File: config.mk
export PLATFORM = ihp-sg13g2
export DESIGN_NAME = seg7_scan_driver
export DESIGN_NICKNAME = d
export VERILOG_FILES = /design/src/rtl/seg7_scan_driver.sv
export SDC_FILE = /design/constraint.sdc
export NUM_CORES = 1
export LEC_CHECK = 0
export ABC_AREA = 1
export BUFFER_PORTS_ARGS = -buffer_cell sg13g2_buf_2
export CORE_ASPECT_RATIO = 0.7
export CORE_UTILIZATION = 35
export DETAILED_ROUTE_END_ITERATION = 7
export MAX_ROUTING_LAYER = Metal4
export PLACE_DENSITY = 0.54
export RECOVER_POWER = 25
export SYNTH_ARGS = -nofsm -noshare
export SYNTH_HDL_FRONTEND = slang
export SYNTH_SLANG_ARGS = --single-unit
File: constraint.sdc
create_clock -name clk -period 1.3 [get_ports clk]
set_input_delay 0.13 -clock clk [delete_from_list [all_inputs] [get_ports clk]]
set_output_delay 0.13 -clock clk [all_outputs]
set_load 0.03 [all_outputs]
File: src/rtl/seg7_scan_driver.sv
// Four-digit multiplexed 7-segment driver; latches the glyph word once per frame.
// Optional digit blinking is enabled by defining DISP_BLINK_EN.
module seg7_scan_driver #(
  parameter int SCAN_DIV     = 50000,
  parameter int BLINK_FRAMES = 64,
  parameter int ACTIVE_LOW   = 1
) (
  input  logic        clk,
  input  logic        rst,
  input  logic [19:0] codes_i,
  input  logic [3:0]  dp_in_i,
  input  logic [3:0]  blink_mask_i,
  output logic [3:0]  an_o,
  output logic [6:0]  seg_o,
  output logic        dp_o,
  output logic        frame_start_o
);

  localparam int PW = (SCAN_DIV > 2) ? $clog2(SCAN_DIV) : 1;
  localparam bit INV = (ACTIVE_LOW != 0);

  logic [PW-1:0] presc_q, presc_d;
  logic [1:0]    idx_q, idx_d;
  logic [19:0]   word_q, word_d;
  logic [3:0]    dpl_q, dpl_d;
  logic [3:0]    an_q, an_d;
  logic [6:0]    seg_q, seg_d;
  logic          dp_q, dp_d;
  logic          fs_q;
  logic          tick, latch;
  logic [4:0]    code;
  logic [3:0]    an_hi;
  logic          blank_an;

  function automatic logic [6:0] glyph(input logic [4:0] c);
    logic [6:0] s;
    case (c)
      5'd0:  s = 7'b0111111;
      5'd1:  s = 7'b0000110;
      5'd2:  s = 7'b1011011;
      5'd3:  s = 7'b1001111;
      5'd4:  s = 7'b1100110;
      5'd5:  s = 7'b1101101;
      5'd6:  s = 7'b1111101;
      5'd7:  s = 7'b0000111;
      5'd8:  s = 7'b1111111;
      5'd9:  s = 7'b1101111;
      5'd10: s = 7'b1110111;
      5'd11: s = 7'b1111100;
      5'd12: s = 7'b0111001;
      5'd13: s = 7'b1011110;
      5'd14: s = 7'b1111001;
      5'd15: s = 7'b1110001;
      5'd16: s = 7'b1110110;
      5'd17: s = 7'b0011110;
      5'd18: s = 7'b0111000;
      5'd19: s = 7'b1010100;
      5'd20: s = 7'b1110011;
      5'd21: s = 7'b1010000;
      5'd22: s = 7'b1011100;
      5'd23: s = 7'b1111000;
      5'd24: s = 7'b0011100;
      5'd25: s = 7'b1101101;
      5'd26: s = 7'b1000000;
      5'd27: s = 7'b0001000;
      default: s = 7'b0000000;
    endcase
    return s;
  endfunction

  assign tick  = (presc_q == PW'(SCAN_DIV - 1));
  assign latch = tick && (idx_q == 2'd3);
  assign code  = word_q[5*int'(idx_q) +: 5];

`ifdef DISP_BLINK_EN
  localparam int FW = (BLINK_FRAMES > 1) ? $clog2(BLINK_FRAMES) : 1;

  logic [FW-1:0] fcnt_q, fcnt_d;
  logic          phase_q, phase_d;
  logic [3:0]    mask_q, mask_d;

  // phase flips after every BLINK_FRAMES latched frames
  always_comb begin
    fcnt_d  = fcnt_q;
    phase_d = phase_q;
    mask_d  = mask_q;
    if (latch) begin
      mask_d = blink_mask_i;
      if (fcnt_q == FW'(BLINK_FRAMES - 1)) begin
        fcnt_d  = '0;
        phase_d = ~phase_q;
      end else begin
        fcnt_d = fcnt_q + 1'b1;
      end
    end
  end

  always_ff @(posedge clk) begin
    if (rst) begin
      fcnt_q  <= '0;
      phase_q <= 1'b0;
      mask_q  <= '0;
    end else begin
      fcnt_q  <= fcnt_d;
      phase_q <= phase_d;
      mask_q  <= mask_d;
    end
  end

  assign blank_an = phase_q && mask_q[idx_q];
`else
  logic unused_blink;
  assign unused_blink = (^blink_mask_i) ^ (BLINK_FRAMES > 0);
  assign blank_an     = 1'b0;
`endif

  always_comb begin
    presc_d = tick ? '0 : presc_q + 1'b1;
    idx_d   = tick ? idx_q + 2'd1 : idx_q;
    word_d  = latch ? codes_i : word_q;
    dpl_d   = latch ? dp_in_i : dpl_q;
    an_hi   = blank_an ? 4'b0000 : (4'b0001 << idx_q);
    an_d    = INV ? ~an_hi : an_hi;
    seg_d   = INV ? ~glyph(code) : glyph(code);
    dp_d    = INV ? ~dpl_q[idx_q] : dpl_q[idx_q];
  end

  always_ff @(posedge clk) begin
    if (rst) begin
      presc_q <= '0;
      idx_q   <= '0;
      word_q  <= '0;
      dpl_q   <= '0;
      an_q    <= INV ? 4'hF : 4'h0;
      seg_q   <= INV ? 7'h7F : 7'h00;
      dp_q    <= INV;
      fs_q    <= 1'b0;
    end else begin
      presc_q <= presc_d;
      idx_q   <= idx_d;
      word_q  <= word_d;
      dpl_q   <= dpl_d;
      an_q    <= an_d;
      seg_q   <= seg_d;
      dp_q    <= dp_d;
      fs_q    <= latch;
    end
  end

  assign an_o          = an_q;
  assign seg_o         = seg_q;
  assign dp_o          = dp_q;
  assign frame_start_o = fs_q;

endmodule

Yosys cells after proc, flatten, opt, wreduce, memory -nomap -nowiden

Memories as Yosys holds them, arrays and structs flattened.
Index checks and enable logic that the tools add are counted.

Shift operators: 2
Multiply operators: 1
Add/subtract/negate cells: 2
Equal/unequal tests: 2
Bitwise logic cells: 3
Muxes and demuxes: 2
$lt $le $gt $ge: 1
Reduce and logical (&&, ||, !) cells: 2

Operator list:

| kind                                                                  | count |
|---|---|
| 20-bit by 6-bit indexed part select with 5-bit output                 | 1 |
| 16-bit by 1-bit adder with 16-bit output (second input constant)      | 1 |
| 16-bit == test (second input constant)                                | 1 |
| 7-bit inverter                                                        | 1 |
| 3-bit by 2-bit multiplier with 5-bit output (first input constant)    | 1 |
| 4-bit inverter                                                        | 1 |
| 1-bit by 2-bit << shifter with 4-bit output (first input constant)    | 1 |
| 2-bit by 3-bit < comparator with 1-bit output (second input constant) | 1 |
| 2-bit by 1-bit adder with 2-bit output (second input constant)        | 1 |
| 1-bit binary-select mux with 2-bit select                             | 1 |
| 2-bit == test (second input constant)                                 | 1 |
| 2-bit OR reduction                                                    | 1 |
| 1-bit logical AND                                                     | 1 |
| 1-bit two-way mux                                                     | 1 |
| 1-bit inverter                                                        | 1 |

Output and inout bits: 13
Input port bits: 30
Memory bits (read-only): 224
Bits in registers: 55
Memories kept: 1
Word-level logic and storage cells: 24

Memory list:

| name            | words | bits a word | rd ports | clocked after memory_dff | wr ports | RTL line | text |
|---|---|---|---|---|---|---|---|
| (no name shown) | 32    | 7           | 1        | 0                        | 0        | 37       | `case (c)` |

Longest topological paths before layout

Gate-level depths: netlist of run 1.
An unclocked memory read counts as a cell.

Depth in word-level cells: 4
Depth in mapped cells: 13
Gate-level depth less buffers: 13

Worst setup path after synthesis of run 1

OpenSTA, ideal clock, no wires.

Kind: reg-to-reg
Start: register presc_q[0]
End: register presc_q[15]
Buffers on the path: 0
Clock period less this slack: 1.254 ns
Arrival: 1.135 ns
Path slack: 0.046 ns
Stages on the path, launching flop included: 10
Cells stage by stage: dfrbpq_1 -> nand2_2 -> nor3_2 -> nand4_1 -> nor3_2 -> nand3_1 -> nor3_2 -> nand2_2 -> nand2b_2 -> nor2b_2

Word-level cells in the longest chain between the ends: 2
Elaborated cells between the ends (all ways): 3

Ends and longest elaborated chain:

| item                                                                                             | RTL line | text |
|---|---|---|
| from (decl)                                                                                      | 22       | `logic [PW-1:0] presc_q, presc_d;` |
| from (signal assigned)                                                                           | 139      | `presc_q <= presc_d;` |
| parallel branches: the longest is 2 deep, another holds 16-bit by 1-bit adder with 16-bit output | -        |  |

Parallel ways; which one is timed is not known.
A chain may end at the register's enable or synchronous reset.

Worst setup path after layout of run 1

Start: register idx_q[1]
End: register seg_q[3], in the netlist seg_o[3]

Word-level cells in the longest chain between the ends: 4

Ends and longest elaborated chain:

| item                                                  | RTL line | text |
|---|---|---|
| from (decl)                                           | 23       | `logic [1:0] idx_q, idx_d;` |
| from (signal assigned)                                | 140      | `idx_q <= idx_d;` |
| 3-bit by 2-bit multiplier with 5-bit output           | 73       | `assign code = word_q[5*int'(idx_q) +: 5];` |
| 20-bit by 6-bit indexed part select with 5-bit output | 73       |  |
| memory read 32 x 7 bit                                | -        |  |
| 7-bit inverter                                        | 124      | `seg_d = INV ? ~glyph(code) : glyph(code);` |
| to (signal assigned)                                  | 135      | `seg_q <= INV ? 7'h7F : 7'h00;` |
| to (signal assigned)                                  | 144      | `seg_q <= seg_d;` |
| to (decl)                                             | 27       | `logic [6:0] seg_q, seg_d;` |

No other way between the ends.

==> flow_metrics.env, run 1 <==
export IMPL_antenna_found_initial=0
export IMPL_min_path_type="input pin to register"
export IMPL_drive_gt1_frac=0.248
export IMPL_dp_cells=485
export IMPL_die_x_um=177
export IMPL_ir_drop_v=0.00640
export IMPL_cts_buffers=9
export IMPL_cts_sinks=55
export IMPL_maxSlewHeadroom=0.914
export IMPL_grt_usage=0.0794
export IMPL_power_leakage_nw=434
export IMPL_grt_pass1_wl_um=15500
export IMPL_design_core_area_um2=13400
export IMPL_yosysMostFrequentCell="nand2_1"
export IMPL_root_buffer="buf_8"
export IMPL_dpl_hpwl_um=7380
export IMPL_vias=2600
export IMPL_synth_cell_types=24
export IMPL_clk_latency_ns=0.18
export IMPL_rsz0062_at_grt="yes"
export IMPL_synthSimpleGateAreaFrac=0.251
export IMPL_ioPinCount=43
export IMPL_skew_ns=0.00578
export IMPL_tritoncts="done"
export IMPL_layout_nets=552
export IMPL_powerDensity_nw_per_um2=482
export IMPL_nWellTaps=0
export IMPL_syn_area_um2=4930
export IMPL_critPathLaunchType="register"
export IMPL_grt_overflow_total=0
export IMPL_synth_compound_area_frac=0.120
export IMPL_fin_util=0.514
export IMPL_drv_fanout=0
export IMPL_synth_area_per_cell_um2=14.7
export IMPL_synth_largest_area_cell="dfrbpq_1"
export IMPL_wl_per_cell_um=18.8
export IMPL_start_util=0.369
export IMPL_totalWireLength_um=9800
export IMPL_metal3_length_um=4650
export IMPL_ant_nets=0
export IMPL_max_slew_worst_pin_slew_ns=0.216
export IMPL_cts_buffer_depth=2
export IMPL_status="finished with violations"
export IMPL_drtIter0Drc=137
export IMPL_syn_inst=335
export IMPL_timing_fmax_ghz=0.763
export IMPL_rows=25
export IMPL_fin_setup_tns_ns=-0.0250
export IMPL_ys_flop_type="dfrbpq_1"
export IMPL_synth_common_cells="70 x nand2_1, 59 x inv_1, 55 x dfrbpq_1"
export IMPL_setup_slack_ns=-0.0105
export IMPL_critical_path_required_ns=1.36
export IMPL_cts_htree_levels=3
export IMPL_cap_violations=0
export IMPL_route_metal4_wl_um=240
export IMPL_metal2_length_um=4900
export IMPL_slew_viol_final=0
export IMPL_critPathArrivalTime_ns=1.37
export IMPL_cts_clk_slew_worst_paths_ns=0.04
export IMPL_hold_viol_final=0
export IMPL_grt_pass1_vias=2717
export IMPL_die_h_um=134
export IMPL_violations="setup timing"
export IMPL_synth_area_leaders="dfrbpq_1 55%, nand2_1 10%, inv_1 6.5%"
export IMPL_drc=0
export IMPL_cp_max_fo=5
export IMPL_synth_seq_cells=55
export IMPL_areaGrowthSynthToFinish_pct=39.4
export IMPL_yosysSeqAreaShare=0.546
export IMPL_synth_xor_area_frac=0
export IMPL_ys_warn_count=1
export IMPL_min_period_ns=1.31
export IMPL_grt_max_degree=9
export IMPL_synth_top_area_frac=0.546
export IMPL_numPortBuffers=38
export IMPL_synth_area_mux_share=0
export IMPL_dieArea_um2=23800
export IMPL_viasPerCell=4.99
export IMPL_nFillCells=809
export IMPL_ctsHoldBuffers=0
export IMPL_end_kind="register"
export IMPL_diodes=0
export IMPL_instances_no_fill=521
export IMPL_globalplace_congestion=0.584
export IMPL_critPathKind="register to register"
export IMPL_dr_pass1_iters=4
export IMPL_finalCritPeriodShare=1.01
export IMPL_synth_comb_area_leader="simple AND/OR/NAND/NOR gates"
export IMPL_finalSetupViolations=4
==> path summary, 6_finish.rpt <==
kind              start          to  slack [ns]  cells past startpoint
min reg2reg  word_q[16]  word_q[16]        0.31                      2
max            idx_q[1]    seg_o[3]       -0.01                     10
max reg2reg    idx_q[1]    seg_o[3]       -0.01                     10
min          codes_i[7]   word_q[7]        0.11                      3
==> cells in the final DEF, fill, tap and decap left out, types with 4 or more instances in the layout <==
cell type and instances:
tiehi 55, nor3_2 6, a21oi_1 8, dfrbpq_1 51, nor2_1 19, nand2_1 54, buf_2 47, nor3_1 13
a22oi_1 25, buf_1 74, inv_1 49, nor2_2 16, o21ai_1 16, a21o_1 5, nand3_1 16, dfrbpq_2 4
nand2_2 19, inv_2 9, buf_8 14
==> metrics by stage <==
step	hold WS, ns	instance area [µm²]	total power, mW	setup WS [ns]
floorplan	0.189	5330	2.35	0.0459
global placement	0.295	6170	2.40	-0.0693
detailed placement	0.297	6170	2.40	-0.102
CTS	0.101	6500	3.34	-0.0263
global route	0.0982	6870	3.41	-0.109
finish	0.110	6870	3.31	-0.0105
==> state kept, by name (all words and copies together), names as in the netlist <==
| register | count |
|---|---|
| presc_q | 16 |
| dp_o | 1 |
| frame_start_o | 1 |
| dpl_q | 4 |
| idx_q | 2 |
| an_o | 4 |
| word_q | 20 |
| seg_o | 7 |
==> critical path, stage by stage (launching register included) <==
cell,delay (ns)
dfrbpq_2,0.20
buf_1,0.08
nand2_2,0.05
o21ai_1,0.13
buf_1,0.11
nor3_2,0.15
nand2_2,0.10
nand2_2,0.06
nor2_1,0.04
a221oi_1,0.19
nand2_1,0.08
==> where the power goes <==
part / switching (mW) / internal (mW)
Clock: 0.412 / 0.512
Sequential: 0.00398 / 2.28
Combinational: 0.0663 / 0.0390
==> cell type report <==
| cell class | instances | area, µm² | area share |
|---|---|---|---|
| clock inverters | 1 | 5.44 | 0.000792 |
| flip-flops and latches | 55 | 2700 | 0.393 |
| multi-input cells | 210 | 1980 | 0.288 |
| clock buffers | 9 | 212 | 0.0309 |
| tie cells | 55 | 399 | 0.0581 |
| repair buffers | 131 | 1220 | 0.177 |
| inverters | 60 | 359 | 0.0523 |
==> cell families after synthesis <==
kind of cell,Yosys count
and+or+nand+nor,152
other,1
buffers and inverters,69
DFF,55
AOI/OAI and AO/OA,58
==> layer usage <==
layer   track usage  share of wire  vias to the layer above
Metal1            -              -                     1451
Metal2        0.130           0.50                     1105
Metal3        0.101           0.47                       44
Metal4            0          0.024                        0
Metal5            -              0                        -
==> timing repair <==
action	4_1_cts	5_1_grt
pin swaps	8	30
setup endpoints to repair	28	41
gates resized for setup	22	53
setup buffers	5	23
endpoints found under the hold margin	0	0
No activity file was read; power rests on OpenSTA's default activity.
==> inputs of run 2 (changes only) <==
--- a/config.mk
+++ b/config.mk
@@ -11,7 +11,7 @@
 export CORE_UTILIZATION = 35
 export DETAILED_ROUTE_END_ITERATION = 7
 export MAX_ROUTING_LAYER = Metal4
-export PLACE_DENSITY = 0.54
+export PLACE_DENSITY = 0.63
 export RECOVER_POWER = 25
 export SYNTH_ARGS = -nofsm -noshare
 export SYNTH_HDL_FRONTEND = slang
==> constraint.sdc (replaced) <==
create_clock -name clk -period 1.7 [get_ports clk]
set_input_delay 0.085 -clock clk [delete_from_list [all_inputs] [get_ports clk]]
set_output_delay 0.085 -clock clk [all_outputs]
set_load 0.03 [all_outputs]
==> run 2 against run 1 <==
The run now ends clean. Largest cell class unchanged. Non-clock buffer count fell by 78. Final area fell by 14%. Fmax fell by 12%. Clock power fell by 25%. Die area did not move. Critical path type unchanged. Worst setup slack improved by 0.22 ns. Final cell count fell by 15%. Global-route usage fell by 0.66 points. Clock-buffer cell count did not move. Register-to-register slack improved by 0.22 ns.
==> flow_metrics.env, run 2 (synthesized netlist as in run 1, its figures left out) <==
export IMPL_status="completed"
export IMPL_power_leakage_nw=484
export IMPL_areaGrowthSynthToFinish_pct=19.6
export IMPL_vias=2277
export IMPL_powerDensity_nw_per_um2=425
export IMPL_drv_fanout=0
export IMPL_ioPinCount=43
export IMPL_worstReg2RegEnd="seg_o[3]"
export IMPL_drive_gt1_frac=0.102
export IMPL_end_kind="register"
export IMPL_rrSetupSlack_ns=0.21
export IMPL_ant_nets=0
export IMPL_timing_hold_ws_ns=0.0723
export IMPL_globalplace_congestion=0.596
export IMPL_clk_latency_ns=0.18
export IMPL_rr_worst_depth=12
export IMPL_hp_start="codes_i[19]"
export IMPL_final_common_cell="nand2_1"
export IMPL_root_buffer="buf_8"
export IMPL_totalWireLength_um=8380
export IMPL_largest_reg_flops=20
export IMPL_ctsResizeCount=0
export IMPL_layout_nets=474
export IMPL_cts_buffer_depth=2
export IMPL_rsz0062_at_grt="no"
export IMPL_cts_buffers=9
export IMPL_drc=0
export IMPL_dr_pass1_iters=4
export IMPL_grt_pass1_vias=2452
export IMPL_die_x_um=177
export IMPL_start_util=0.369
export IMPL_grt_usage=0.0728
export IMPL_mostFrequentLayoutCells="70 x nand2_1, 60 x inv_1, 55 x dfrbpq_1, 55 x tiehi, 32 x nor2_1"
export IMPL_largest_register="word_q"
export IMPL_cts_clk_slew_worst_paths_ns=0.03
export IMPL_finalCritPeriodShare=0.879
export IMPL_rows=25
export IMPL_grt_max_degree=9
export IMPL_skew_ns=0.00413
export IMPL_ctsHoldBuffers=0
export IMPL_cts_sinks=55
export IMPL_grt_pass1_wl_um=14300
export IMPL_cts_setup_buffers=0
export IMPL_min_period_ns=1.49
export IMPL_die_h_um=134
export IMPL_max_slew_worst_pin_slew_ns=0.311
export IMPL_diodes=0
export IMPL_numPortBuffers=38
export IMPL_drtIter0Drc=92
export IMPL_cp_max_fo=6
export IMPL_critPathLaunchType="register"
export IMPL_hold_viol_final=0
export IMPL_grt_overflow_total=0
export IMPL_tritoncts="done"
export IMPL_cap_violations=0
export IMPL_r2r_start="idx_q[1]"
export IMPL_dpl_hpwl_um=6760
export IMPL_wl_per_cell_um=18.9
export IMPL_nWellTaps=0
export IMPL_fin_setup_tns_ns=0
export IMPL_min_path_type="input pin to register"
export IMPL_design_core_area_um2=13400
export IMPL_critical_path_required_ns=1.76
export IMPL_cts_htree_levels=3
export IMPL_whs_endpoint="word_q[19]"
export IMPL_dieArea_um2=23800
export IMPL_ir_drop_v=0.00844
export IMPL_viasPerCell=5.14
export IMPL_slew_viol_final=0
export IMPL_hold_depth=3
export IMPL_critPathArrivalTime_ns=1.55
export IMPL_maxSlewHeadroom=0.876
export IMPL_critPathKind="register to register"
export IMPL_antenna_found_initial=0
export IMPL_finalSetupViolations=0
export IMPL_timing_fmax_ghz=0.669
run 2: metal layers:
layer | part of all wire | routed length, µm | global-route usage | vias to the layer above
Metal1 | - | - | - | 1291
Metal2 | 0.51 | 4290 | 0.121 | 965
Metal3 | 0.48 | 4010 | 0.0916 | 21
Metal4 | 0.010 | 87 | 0 | 0
Metal5 | 0 | 0 | - | -
run 2: stage by stage:
stage                     instance area (µm²)  power, mW  setup slack (ns)   util  std cells
after floorplan                          5330       1.80             0.446      -        389
after global placement                   5710       1.84             0.284  0.427        433
after detailed placement                 5710       1.84             0.231  0.427        433
after CTS                                5930       2.54             0.216  0.443        443
after global routing                     5900       2.59            0.0180  0.441        443
final                                    5900       2.51             0.205  0.441        443
run 2: layout make-up:
| class | instances | area [µm²] |
|---|---|---|
| inverters | 60 | 328 |
| clock inverters | 1 | 5.44 |
| multi-input cells | 210 | 1830 |
| tie cells | 55 | 399 |
| repair buffers | 53 | 428 |
| fillers | 852 | 7480 |
| flip-flops and latches | 55 | 2690 |
| clock buffers | 9 | 212 |
run 2: worst max-delay path by stage:
stage	start	end	slack [ns]	depth (start not counted)
3_5_place_dp	idx_q[1]	seg_o[3]	0.23	12
4_1_cts	idx_q[1]	seg_o[3]	0.22	12
3_3_place_gp	presc_q[0]	presc_q[15]	0.28	9
6_report	idx_q[1]	seg_o[3]	0.21	12
2_1_floorplan	presc_q[0]	presc_q[15]	0.45	9
5_1_grt	idx_q[1]	seg_o[3]	0.02	12
run 2: critical path, cell delays in order, from the launching register on:
cell	delay, ns
dfrbpq_1	0.22
inv_1	0.08
nor2_1	0.21
nand2_1	0.09
o21ai_1	0.09
nor2_1	0.06
nand2_1	0.09
nand2_1	0.10
nand2_1	0.09
o21ai_1	0.09
nand2b_1	0.12
nand2b_1	0.09
nand2_1	0.04
run 2: power breakdown:
group          total (mW)  switching [mW]  internal, mW
clock               0.690           0.298         0.391
sequential           1.74         0.00310          1.74
combinational      0.0728          0.0482        0.0246
total                2.51           0.349          2.16
